### src/rtl/ram_arbiter_pkg.sv
// Shared definitions for the two-requester data RAM arbiter.
// Owner encoding and burst limits used by the top and the winner picker.
package ram_arbiter_pkg;

    typedef enum logic {
        OWNER_M0 = 1'b0,
        OWNER_M1 = 1'b1
    } owner_t;

    localparam int         DEFAULT_MAX_BURST = 4;
    localparam logic [3:0] BURST_SAT         = 4'd15;

    function automatic owner_t other_owner(input owner_t o);
        return (o == OWNER_M0) ? OWNER_M1 : OWNER_M0;
    endfunction

endpackage

### src/rtl/ram_arbiter_rr_burst_pick.sv
// Combinational winner selection for the RAM arbiter: picks the granted
// requester and computes the next owner and burst count.
module rr_burst_pick
    import ram_arbiter_pkg::*;
#(
    parameter int MAX_BURST = DEFAULT_MAX_BURST
) (
    input  logic       req0,
    input  logic       req1,
    input  owner_t     owner,
    input  logic [3:0] burst_cnt,
    output logic       gnt0,
    output logic       gnt1,
    output owner_t     next_owner,
    output logic [3:0] next_cnt
);

    localparam logic [3:0] OWNER_LIMIT = 4'(MAX_BURST - 1);

    owner_t winner;

    always_comb begin
        gnt0       = 1'b0;
        gnt1       = 1'b0;
        winner     = owner;
        next_owner = owner;
        next_cnt   = burst_cnt;

        if (!req0 && !req1) begin
            next_cnt = '0;
        end else begin
            // Under contention the owner keeps the slot until its burst is used up.
            if (req0 && req1) begin
                winner = (burst_cnt < OWNER_LIMIT) ? owner : other_owner(owner);
            end else begin
                winner = req0 ? OWNER_M0 : OWNER_M1;
            end

            gnt0 = (winner == OWNER_M0);
            gnt1 = (winner == OWNER_M1);

            if (winner == owner) begin
                next_cnt = (burst_cnt == BURST_SAT) ? BURST_SAT : burst_cnt + 4'd1;
            end else begin
                next_owner = winner;
                next_cnt   = '0;
            end
        end
    end

endmodule

### src/rtl/ram_arbiter.sv
// Shares the single-port data RAM between the core load/store path (m0) and
// the JTAG debug port (m1); one access per cycle, read data one cycle later.
module ram_arbiter
    import ram_arbiter_pkg::*;
#(
    parameter int AW        = 32,
    parameter int DW        = 32,
    parameter int MAX_BURST = DEFAULT_MAX_BURST
) (
    input  logic            clk,
    input  logic            rstn,

    input  logic            m0_req,
    input  logic [DW/8-1:0] m0_wen,
    input  logic            m0_ren,
    input  logic [AW-1:0]   m0_addr,
    input  logic [DW-1:0]   m0_wdata,
    output logic            m0_gnt,
    output logic            m0_busy,
    output logic            m0_rvalid,
    output logic [DW-1:0]   m0_rdata,

    input  logic            m1_req,
    input  logic [DW/8-1:0] m1_wen,
    input  logic            m1_ren,
    input  logic [AW-1:0]   m1_addr,
    input  logic [DW-1:0]   m1_wdata,
    output logic            m1_gnt,
    output logic            m1_rvalid,
    output logic [DW-1:0]   m1_rdata,

    output logic [DW/8-1:0] ram_wen,
    output logic            ram_ren,
    output logic [AW-1:0]   ram_addr,
    output logic [DW-1:0]   ram_wdata,
    input  logic [DW-1:0]   ram_rdata
);

    owner_t     owner;
    owner_t     next_owner;
    logic [3:0] burst_cnt;
    logic [3:0] next_cnt;
    logic       rvalid0;
    logic       rvalid1;
    logic       rd_fire0;
    logic       rd_fire1;

    rr_burst_pick #(
        .MAX_BURST (MAX_BURST)
    ) u_pick (
        .req0       (m0_req),
        .req1       (m1_req),
        .owner      (owner),
        .burst_cnt  (burst_cnt),
        .gnt0       (m0_gnt),
        .gnt1       (m1_gnt),
        .next_owner (next_owner),
        .next_cnt   (next_cnt)
    );

    // A nonzero byte enable turns the access into a write, masking any read.
    assign rd_fire0 = m0_gnt & m0_ren & ~|m0_wen;
    assign rd_fire1 = m1_gnt & m1_ren & ~|m1_wen;

    always_comb begin
        ram_wen   = '0;
        ram_ren   = 1'b0;
        ram_addr  = '0;
        ram_wdata = '0;
        if (m0_gnt) begin
            ram_wen   = m0_wen;
            ram_ren   = rd_fire0;
            ram_addr  = m0_addr;
            ram_wdata = m0_wdata;
        end else if (m1_gnt) begin
            ram_wen   = m1_wen;
            ram_ren   = rd_fire1;
            ram_addr  = m1_addr;
            ram_wdata = m1_wdata;
        end
    end

    always_ff @(posedge clk or negedge rstn) begin
        if (!rstn) begin
            owner     <= OWNER_M0;
            burst_cnt <= '0;
            rvalid0   <= 1'b0;
            rvalid1   <= 1'b0;
        end else begin
            owner     <= next_owner;
            burst_cnt <= next_cnt;
            rvalid0   <= rd_fire0;
            rvalid1   <= rd_fire1;
        end
    end

    assign m0_busy   = m0_req & ~m0_gnt;
    assign m0_rvalid = rvalid0;
    assign m1_rvalid = rvalid1;
    assign m0_rdata  = rvalid0 ? ram_rdata : '0;
    assign m1_rdata  = rvalid1 ? ram_rdata : '0;

endmodule

### config.mk
export PLATFORM = ihp-sg13g2
export DESIGN_NAME = ram_arbiter
export DESIGN_NICKNAME = d
export VERILOG_FILES = /design/src/rtl/ram_arbiter_pkg.sv /design/src/rtl/ram_arbiter_rr_burst_pick.sv /design/src/rtl/ram_arbiter.sv
export SDC_FILE = /design/constraint.sdc
export NUM_CORES = 1
export LEC_CHECK = 0
export BUFFER_PORTS_ARGS = -buffer_cell sg13g2_buf_1
export CAP_MARGIN = 0
export CORE_ASPECT_RATIO = 1.2
export CORE_MARGIN = 20
export CORE_UTILIZATION = 38
export DETAILED_ROUTE_END_ITERATION = 10
export PLACE_DENSITY = 0.89
export SYNTH_ARGS = -nofsm -noshare
export SYNTH_HDL_FRONTEND = slang
export SYNTH_SLANG_ARGS = --single-unit
### constraint.sdc
create_clock -name clk -period 3.3 [get_ports clk]
set_input_delay 0.66 -clock clk [delete_from_list [all_inputs] [get_ports clk]]
set_output_delay 0.66 -clock clk [all_outputs]
set_load 0.01 [all_outputs]
==> impl_metrics.csv, run 1 <==
group,metric,value,unit
timing,slew_headroom,87.9,%
cts,postCtsHoldBufs,0,
cts,post-cts-setup-buffer-count,0,
timing,min_period_over_period,75.2,%
critical_path,crit_path_start_kind,"input port",
cts,clock_latency,0.16,ns
logic_synthesis,synthCells,358,
timing,hold_violations,0,
floorplan,rows,28,
final_layout,nets,866,
drt,vias_per_cell,5.33,
logic_synthesis,ys_ff_latch,7,
final_layout,syn2layout_area_growth,60.7,%
floorplan,top_level_ports,312,
floorplan,die_y,149,microns
pwr,power.leakage,250,nW
critical_path,critPathMaxFanout,8,
timing,period_needed,2.48,ns
drt,drtAntennaViolNets,0,
cts,cts_buffers,3,
cts,cts_sinks,7,
logic_synthesis,seq_area_frac_synth,9.17,%
logic_synthesis,ys_warn_count,1,
cts,clk_pin_slew_worst_paths,0.03,ns
cts,tritoncts,"done",
cts,root_buffer,"buf_4",
critical_path,critical_path_required,2.64,ns
floorplan,die_w,131,microns
timing,drv_fanout,0,
final_layout,drive_gt1_share,0.724,%
worst_hold_path,holdPathEnd,"burst_cnt[0]",
cts,clock_path_buffers,2,
drt,drc_errors,0,
place,dp.cells,687,
timing,maxSlewViolCount,0,
timing,max_slew.worst_pin.slew,0.304,ns
critical_path,cp-end-kind,"primary output",
global_route,antenna_found_initial,0,
pwr,vdd_drop_max,1050,uV
cts,h-tree-depth,1,
place,io_buffers,311,
global_route,track_usage,12.2,%
pwr,cellPowerDensity,85.7,nW/um^2
timing,setup_ws,0.819,ns
critical_path,r2r_cells,6,
logic_synthesis,synth.avg_cell_area,10.4,sq um
drt,vias,3683,
floorplan,taps,0,
worst_hold_path,hp-class,"reg -> reg",
drt,wl_metal4,641,microns
final_layout,instances_no_fill,691,
drt,drtPass1Iterations,4,
timing,fmaxAchievable,403,MHz
drt,avgRoutedWirePerCell,26.6,microns
cts,cts.repair.resized,0,
place,place.gp.congestion,0.666,
critical_path,critPathKind,"in -> out",
critical_path,worstReg2RegEnd,"m0_rvalid",
run_status,status,"completed",
floorplan,dieArea,19400,sq um
critical_path,cp.arrival,1.82,ns
logic_synthesis,synthesis.nets,532,
drt,route.metal3.wl,8990,microns
place,place_ws,0.837,ns
final_layout,diodes,0,
timing,setup_tns,0,ns
global_route,overflow,0,
logic_synthesis,syn_area,3740,sq um
worst_hold_path,worstHoldPathCells,1,
drt,routed_wl,18400,microns
critical_path,reg2reg_slack,2.03,ns
critical_path,rr_startpoint,"burst_cnt[0]",
worst_hold_path,hold_start,"burst_cnt[0]",
logic_synthesis,synth_cell_types,20,
floorplan,core,9550,sq um
global_route,grt_first_pass_wirelength,26000,microns
global_route,grt_pass1_vias,3436,
drt,drt-metal2-wl,8740,microns
timing,rsz0062_at_grt,"false",
run,maxCapViolations,0,
global_route,grt_max_degree,9,
drt,drtIter0Drc,312,
timing,finalSetupViolCount,0,
place,dpl.hpwl,16900,microns
timing,skew,0.000397,ns
floorplan,floorplan.initialDensity,39.1,%
==> worst max path at each step <==
stage | endpoint | depth (start not counted) | startpoint
2_1_floorplan | ram_addr[12] | 7 | m0_req
3_3_place_gp | ram_wdata[9] | 8 | m1_req
3_5_place_dp | ram_addr[12] | 9 | m0_req
4_1_cts | ram_wdata[24] | 8 | m1_req
5_1_grt | ram_wdata[20] | 8 | m1_req
6_report | ram_addr[12] | 9 | m0_req
==> cell type report <==
| class | instances | area [sq um] |
|---|---|---|
| Sequential cell | 7 | 343 |
| Multi-Input combinational cell | 308 | 2920 |
| Clock inverter | 1 | 5.44 |
| Inverter | 4 | 27.2 |
| Timing Repair Buffer | 368 | 2670 |
| Clock buffer | 3 | 43.5 |
| Fill cell | 553 | 3540 |
==> cell usage in the layout, fill, tap and decap left out <==
| master | Yosys | routed |
|---|---|---|
| or3_1 | 1 | 1 |
| inv_4 | 1 | 1 |
| nor4_1 | 2 | 2 |
| nor3_1 | 72 | 72 |
| buf_4 | 0 | 3 |
| and2_1 | 66 | 66 |
| buf_1 | 26 | 367 |
| a21oi_1 | 6 | 6 |
| nand3b_1 | 1 | 1 |
| inv_1 | 3 | 4 |
| dfrbpq_1 | 7 | 7 |
| buf_2 | 6 | 1 |
| nand2b_1 | 2 | 2 |
| a21o_1 | 69 | 69 |
| o21ai_1 | 4 | 4 |
| nor2_1 | 7 | 7 |
| nand3_1 | 4 | 4 |
| nand2_1 | 73 | 73 |
| xor2_1 | 1 | 1 |
==> stage by stage <==
stage	area, sq um	hold WS (ns)	power, mW	util, %
2_1_floorplan	3740	0.300	0.329	-
3_3_place_gp	5960	0.323	0.446	62.4
3_5_place_dp	5960	0.333	0.459	62.4
4_1_cts	6010	0.341	0.514	62.9
5_1_grt	6010	0.361	0.550	62.9
6_report	6010	0.344	0.515	62.9
==> critical path, cell delays in order <==
cell and delay, ns:
buf_1 0.09, buf_1 0.15, buf_1 0.18, buf_1 0.17, buf_1 0.16, nand2_1 0.08, nor3_1 0.12, a21o_1 0.10
buf_1 0.09
==> routing by layer <==
metal | part of all wire (%) | track usage [%]
Metal2 | 48 | 30.6
Metal3 | 49 | 19.7
Metal4 | 3.5 | 0
Metal5 | 0 | 0
==> sequential cells by signal, indices dropped and copies added, names as in the netlist <==
signal / count
burst_cnt: 4
m1_rvalid: 1
owner: 1
m0_rvalid: 1
==> synth_stat cells <==
cell      instances  area, sq um
dfrbpq_1          7          343
buf_16            2         90.7
buf_1            26          189
xor2_1            1         14.5
buf_2             6         54.4
nand2_1          73          530
inv_4             1         10.9
inv_1             3         16.3
nor3_1           72          653
buf_8             5          118
nor2_1            7         50.8
a21o_1           69          876
nand2b_1          2         18.1
or3_1             1         12.7
o21ai_1           4         36.3
nand3_1           4         36.3
and2_1           66          599
nor4_1            2         21.8
a21oi_1           6         54.4
nand3b_1          1         12.7
==> cells by family after synthesis <==
family	count (synthesis)	share of synthesized area, %
DFF	7	9.17
and+or+nand+nor	228	51.7
xor gates and xnor gates	1	0.388
AOI/OAI and AO/OA	79	25.9
buffers and inverters	43	12.8
==> where the power goes <==
part | switching [mW] | total (mW) | internal (mW)
Clock | 0.0196 | 0.0538 | 0.0341
Sequential | 0.00777 | 0.133 | 0.125
Combinational | 0.184 | 0.328 | 0.144
Note: power is estimated with default switching activity, not from simulation.
==> inputs of run 2 (changes only) <==
Settings changed: CORE_UTILIZATION 38 to 36, PLACE_DENSITY 0.89 to 0.84.
Clock period 3.3 ns to 2.45 ns, I/O delays scaled along.
==> run 2 against run 1 <==
  * First-iteration DRC count down 20%
  * Register-to-register slack got worse by 0.75 ns
  * Sequential power is 35% higher
  * Critical path depth is the same
  * Combinational power rose by 34%
  * Critical path type unchanged
  * Largest cell class unchanged
==> impl_metrics.csv, run 2 (synthesis results as in run 1) <==
group,metric,value,unit
final_layout,nets,864,
drt,drtPass1Iterations,4,
timing,skew,0.00151,ns
final_layout,drive_gt1_share,1.16,%
global_route,grt_max_degree,9,
critical_path,worst-path-stages,9,
pwr,power.leakage,263,nW
timing,setup_ws,0.232,ns
drt,vias_per_cell,5.24,
cts,h-tree-depth,1,
place,place_ws,0.200,ns
cts,root_buffer,"buf_4",
global_route,overflow,0,
global_route,track_usage,11.7,%
floorplan,die_w,133,microns
floorplan,top_level_ports,312,
critical_path,r2r_cells,6,
critical_path,reg2reg_slack,1.28,ns
critical_path,critPathKind,"in -> out",
timing,hold_violations,0,
timing,finalSetupViolCount,0,
global_route,antenna_found_initial,0,
timing,setup_tns,0,ns
cts,clock_latency,0.16,ns
cts,clock_path_buffers,2,
cts,post-cts-setup-buffer-count,0,
critical_path,worstReg2RegEnd,"owner",
timing,max_slew.worst_pin.slew,0.250,ns
floorplan,taps,0,
drt,avgRoutedWirePerCell,26.6,microns
run,maxCapViolations,0,
timing,fmaxAchievable,451,MHz
drt,drc_errors,0,
drt,drtAntennaViolNets,0,
critical_path,rr_startpoint,"burst_cnt[0]",
place,dpl.hpwl,16800,microns
cts,cts_buffers,3,
drt,routed_wl,18300,microns
critical_path,worst_path_largest_cell_delay,0.23,ns
place,io_buffers,311,
drt,vias,3613,
timing,maxSlewViolCount,0,
final_layout,largest_reg_flops,4,
critical_path,crit_path_start_kind,"input port",
global_route,grt_pass1_vias,3383,
pwr,cellPowerDensity,115,nW/um^2
pwr,vdd_drop_max,1510,uV
timing,period_needed,2.22,ns
floorplan,core,9810,sq um
place,place.gp.congestion,0.648,
cts,cts.repair.resized,0,
floorplan,dieArea,20200,sq um
critical_path,critPathMaxFanout,8,
cts,clk_pin_slew_worst_paths,0.03,ns
critical_path,cp.arrival,1.73,ns
cts,cts_sinks,7,
final_layout,final_common_cell,"buf_1",
critical_path,worstSetupStartpoint,"m1_req",
floorplan,rows,28,
timing,slew_headroom,90.0,%
floorplan,floorplan.initialDensity,38.1,%
global_route,grt_first_pass_wirelength,26100,microns
final_layout,top_register,"burst_cnt",
final_layout,diodes,0,
cts,postCtsHoldBufs,0,
final_layout,most-common-layout-cells,"362 x buf_1, 73 x nand2_1, 72 x nor3_1",
critical_path,cp_slowest_cell,"nor3_1",
critical_path,crit_top_cell,"buf_1",
critical_path,crit_chain,"buf_1 -> nand2_1 -> nor3_1 -> buf_1 -> buf_1 -> buf_1 -> nor3_1 -> a21o_1 -> buf_1",
timing,rsz0062_at_grt,"false",
critical_path,cp-end-kind,"primary output",
drt,drtIter0Drc,250,
run_status,status,"completed",
critical_path,critPathBufInv,5,
final_layout,syn2layout_area_growth,60.6,%
critical_path,crit_path_end,"ram_wdata[14]",
cts,tritoncts,"done",
critical_path,critical_path_required,1.96,ns
timing,min_period_over_period,90.5,%
critical_path,cpLargestDelayFamily,"buffers and inverters",
worst_hold_path,hp-class,"reg -> reg",
floorplan,die_y,152,microns
timing,drv_fanout,0,
[run 2: cell count changes in the layout (fill, tap and decap cells not counted), sizes merged]
cell	before	now
buf	371	369
[run 2: how the worst min path moves through the flow]
stage                     slack (ns)            to          from  depth (start not counted)
final                           0.34  burst_cnt[0]  burst_cnt[0]                          1
after detailed placement        0.33  burst_cnt[0]  burst_cnt[0]                          1
after global placement          0.32  burst_cnt[0]  burst_cnt[0]                          1
after CTS                       0.34  burst_cnt[0]  burst_cnt[0]                          1
after floorplan                 0.30  burst_cnt[0]  burst_cnt[0]                          1
after global routing            0.37  burst_cnt[0]  burst_cnt[0]                          1
[run 2: layout make-up]
type                    count  area, sq um
flip-flops and latches      7          343
clock inverters             1         5.44
repair buffers            366         2670
inverters                   4         27.2
fillers                   593         3800
clock buffers               3         43.5
multi-input cells         308         2920
[run 2: metrics by stage]
stage	instances	utilization (%)	instance area [sq um]	hold WS [ns]	total power [mW]
after floorplan	358	-	3740	0.300	0.444
after detailed placement	685	60.7	5950	0.331	0.618
after global placement	685	60.7	5950	0.320	0.603
final	689	61.2	6000	0.340	0.691
after global routing	689	61.2	6000	0.375	0.745
after CTS	689	61.2	6000	0.342	0.693
[run 2: report_power, final]
group | total [mW] | switching [mW] | internal [mW]
Clock | 0.0725 | 0.0265 | 0.0459
Combinational | 0.440 | 0.244 | 0.195
Sequential | 0.179 | 0.00997 | 0.169
Total | 0.691 | 0.281 | 0.410
[run 2: layer usage]
layer	wire, microns	vias to the layer above	share of wire (%)	track usage, %
Metal1	-	1868	-	-
Metal2	8660	1613	47	28.7
Metal3	8990	130	49	19.1
Metal4	641	2	3.5	0
Metal5	28	-	0.15	0
==> inputs of run 3 (changes only) <==
Settings changed: PLACE_DENSITY 0.84 to not set, PLACE_DENSITY_LB_ADDON set to 0.08.
==> run 3 against run 2 <==
  * Largest cell class unchanged
  * Clock power decreased by 3.6%
  * Clock-buffer cell count unchanged
  * Die area unchanged
  * Non-clock buffer count increased by 1
  * Register-to-register slack about the same
  * Cell count increased by 0.15%
==> impl_metrics.csv, run 3 (synthesis results as in run 1) <==
group,metric,value,unit
drt,wl_metal4,413,microns
final_layout,final_common_cell,"buf_1",
place,io_buffers,311,
cts,post-cts-setup-buffer-count,0,
cts,root_buffer,"buf_4",
timing,slew_headroom,92.3,%
final_layout,instances_no_fill,690,
timing,fmaxAchievable,467,MHz
drt,avgRoutedWirePerCell,25.8,microns
timing,hold_violations,0,
drt,drtPass1Iterations,4,
timing,setup_tns,0,ns
floorplan,core,9810,sq um
pwr,cellPowerDensity,114,nW/um^2
place,dpl.hpwl,16400,microns
floorplan,floorplan.initialDensity,38.1,%
final_layout,nets,865,
global_route,overflow,0,
timing,min_period_over_period,87.4,%
final_layout,syn2layout_area_growth,60.5,%
timing,maxSlewViolCount,0,
global_route,antenna_found_initial,0,
critical_path,cp.arrival,1.65,ns
final_layout,largest_reg_flops,4,
floorplan,dieArea,20200,sq um
drt,route.metal3.wl,9000,microns
pwr,power.leakage,255,nW
critical_path,r2r_cells,6,
place,dp.cells,686,
pwr,vdd_drop_max,2030,uV
final_layout,fin_util,61.2,%
timing,drv_fanout,0,
drt,routed_wl,17800,microns
critical_path,critical_path_required,1.96,ns
timing,skew,0.000667,ns
pwr,finalPower,0.682,mW
floorplan,taps,0,
drt,drc_errors,0,
final_layout,multiInputGateArea,2920,sq um
cts,clk_pin_slew_worst_paths,0.03,ns
timing,rsz0062_at_grt,"false",
cts,tritoncts,"done",
global_route,grt_max_degree,9,
critical_path,crit_path_start_kind,"input port",
critical_path,cp_slowest_cell,"buf_1",
critical_path,worst_path_largest_cell_delay,0.19,ns
worst_hold_path,hp-class,"reg -> reg",
critical_path,crit_chain,"buf_1 -> nand2_1 -> nor3_1 -> buf_1 -> buf_1 -> buf_1 -> nor3_1 -> a21o_1 -> buf_1",
run_status,status,"completed",
critical_path,critPathMaxFanout,8,
global_route,track_usage,11.4,%
cts,cts_sinks,7,
critical_path,critPathKind,"in -> out",
cts,clock_latency,0.16,ns
final_layout,ff_latch_area,343,sq um
critical_path,cp-end-kind,"primary output",
final_layout,diodes,0,
floorplan,die_w,133,microns
global_route,grt_first_pass_wirelength,25500,microns
place,place_ws,0.319,ns
drt,vias_per_cell,5.00,
timing,max_slew.worst_pin.slew,0.192,ns
cts,cts_buffers,3,
floorplan,rows,28,
floorplan,die_y,152,microns
run,maxCapViolations,0,
timing,period_needed,2.14,ns
worst_hold_path,worstHoldPathCells,1,
critical_path,worst-path-stages,9,
final_layout,top_register,"burst_cnt",
critical_path,cpLargestDelayFamily,"buffers and inverters",
global_route,grt_pass1_vias,3406,
cts,postCtsHoldBufs,0,
cts,cts.repair.resized,0,
drt,drtAntennaViolNets,0,
final_layout,drive_gt1_share,0.580,%
critical_path,crit_top_cell,"buf_1",
cts,h-tree-depth,1,
final_layout,fillers,633,
cts,clock_path_buffers,2,
timing,setup_ws,0.309,ns
place,place.gp.congestion,0.673,
drt,vias,3452,
drt,drt-metal2-wl,8360,microns
timing,finalSetupViolCount,0,
floorplan,top_level_ports,312,
drt,drtIter0Drc,230,
critical_path,critPathBufInv,5,
final_layout,most-common-layout-cells,"367 x buf_1, 73 x nand2_1, 72 x nor3_1",
## run 3: per-stage QoR
stage	area (sq um)	hold WS [ns]
floorplan	3740	0.300
finish	6000	0.337
CTS	6000	0.339
global placement	5950	0.332
detailed placement	5950	0.330
global route	6000	0.362
## run 3: final timing paths
kind                              startpoint             to  slack (ns)
max in group asynchronous               rstn          owner        1.79
min in group asynchronous               rstn   burst_cnt[0]        0.64
worst min register to register  burst_cnt[0]   burst_cnt[0]        0.34
worst min-delay path            burst_cnt[0]   burst_cnt[0]        0.34
worst max-delay path                  m1_req  ram_wdata[31]        0.31
worst max register to register  burst_cnt[0]      m0_rvalid        1.29
## run 3: cell type report
cell class	instances	area share (%)
Multi-Input combinational cell	308	48.6
Timing Repair Buffer	367	44.4
Sequential cell	7	5.72
Clock buffer	3	0.726
Inverter	4	0.454
Clock inverter	1	0.0907
## run 3: power by group
group          internal (mW)  total (mW)  switching [mW]
logic                  0.193       0.432           0.239
registers              0.169       0.179          0.0103
clock network         0.0458      0.0699          0.0239
## run 3: metal layers
metal | vias to the layer above | share of wire, % | GRT usage, %
Metal1 | 1869 | - | -
Metal2 | 1518 | 47 | 27.1
Metal3 | 65 | 51 | 19.3
Metal4 | 0 | 2.3 | 0
Metal5 | - | 0 | 0
## run 3: worst reg2reg max path, stage delays in order, from the launching register on
cell and delay (ns):
dfrbpq_1 0.21, a21o_1 0.16, nor3_1 0.14, buf_1 0.16, buf_1 0.19, or3_1 0.15, inv_1 0.03
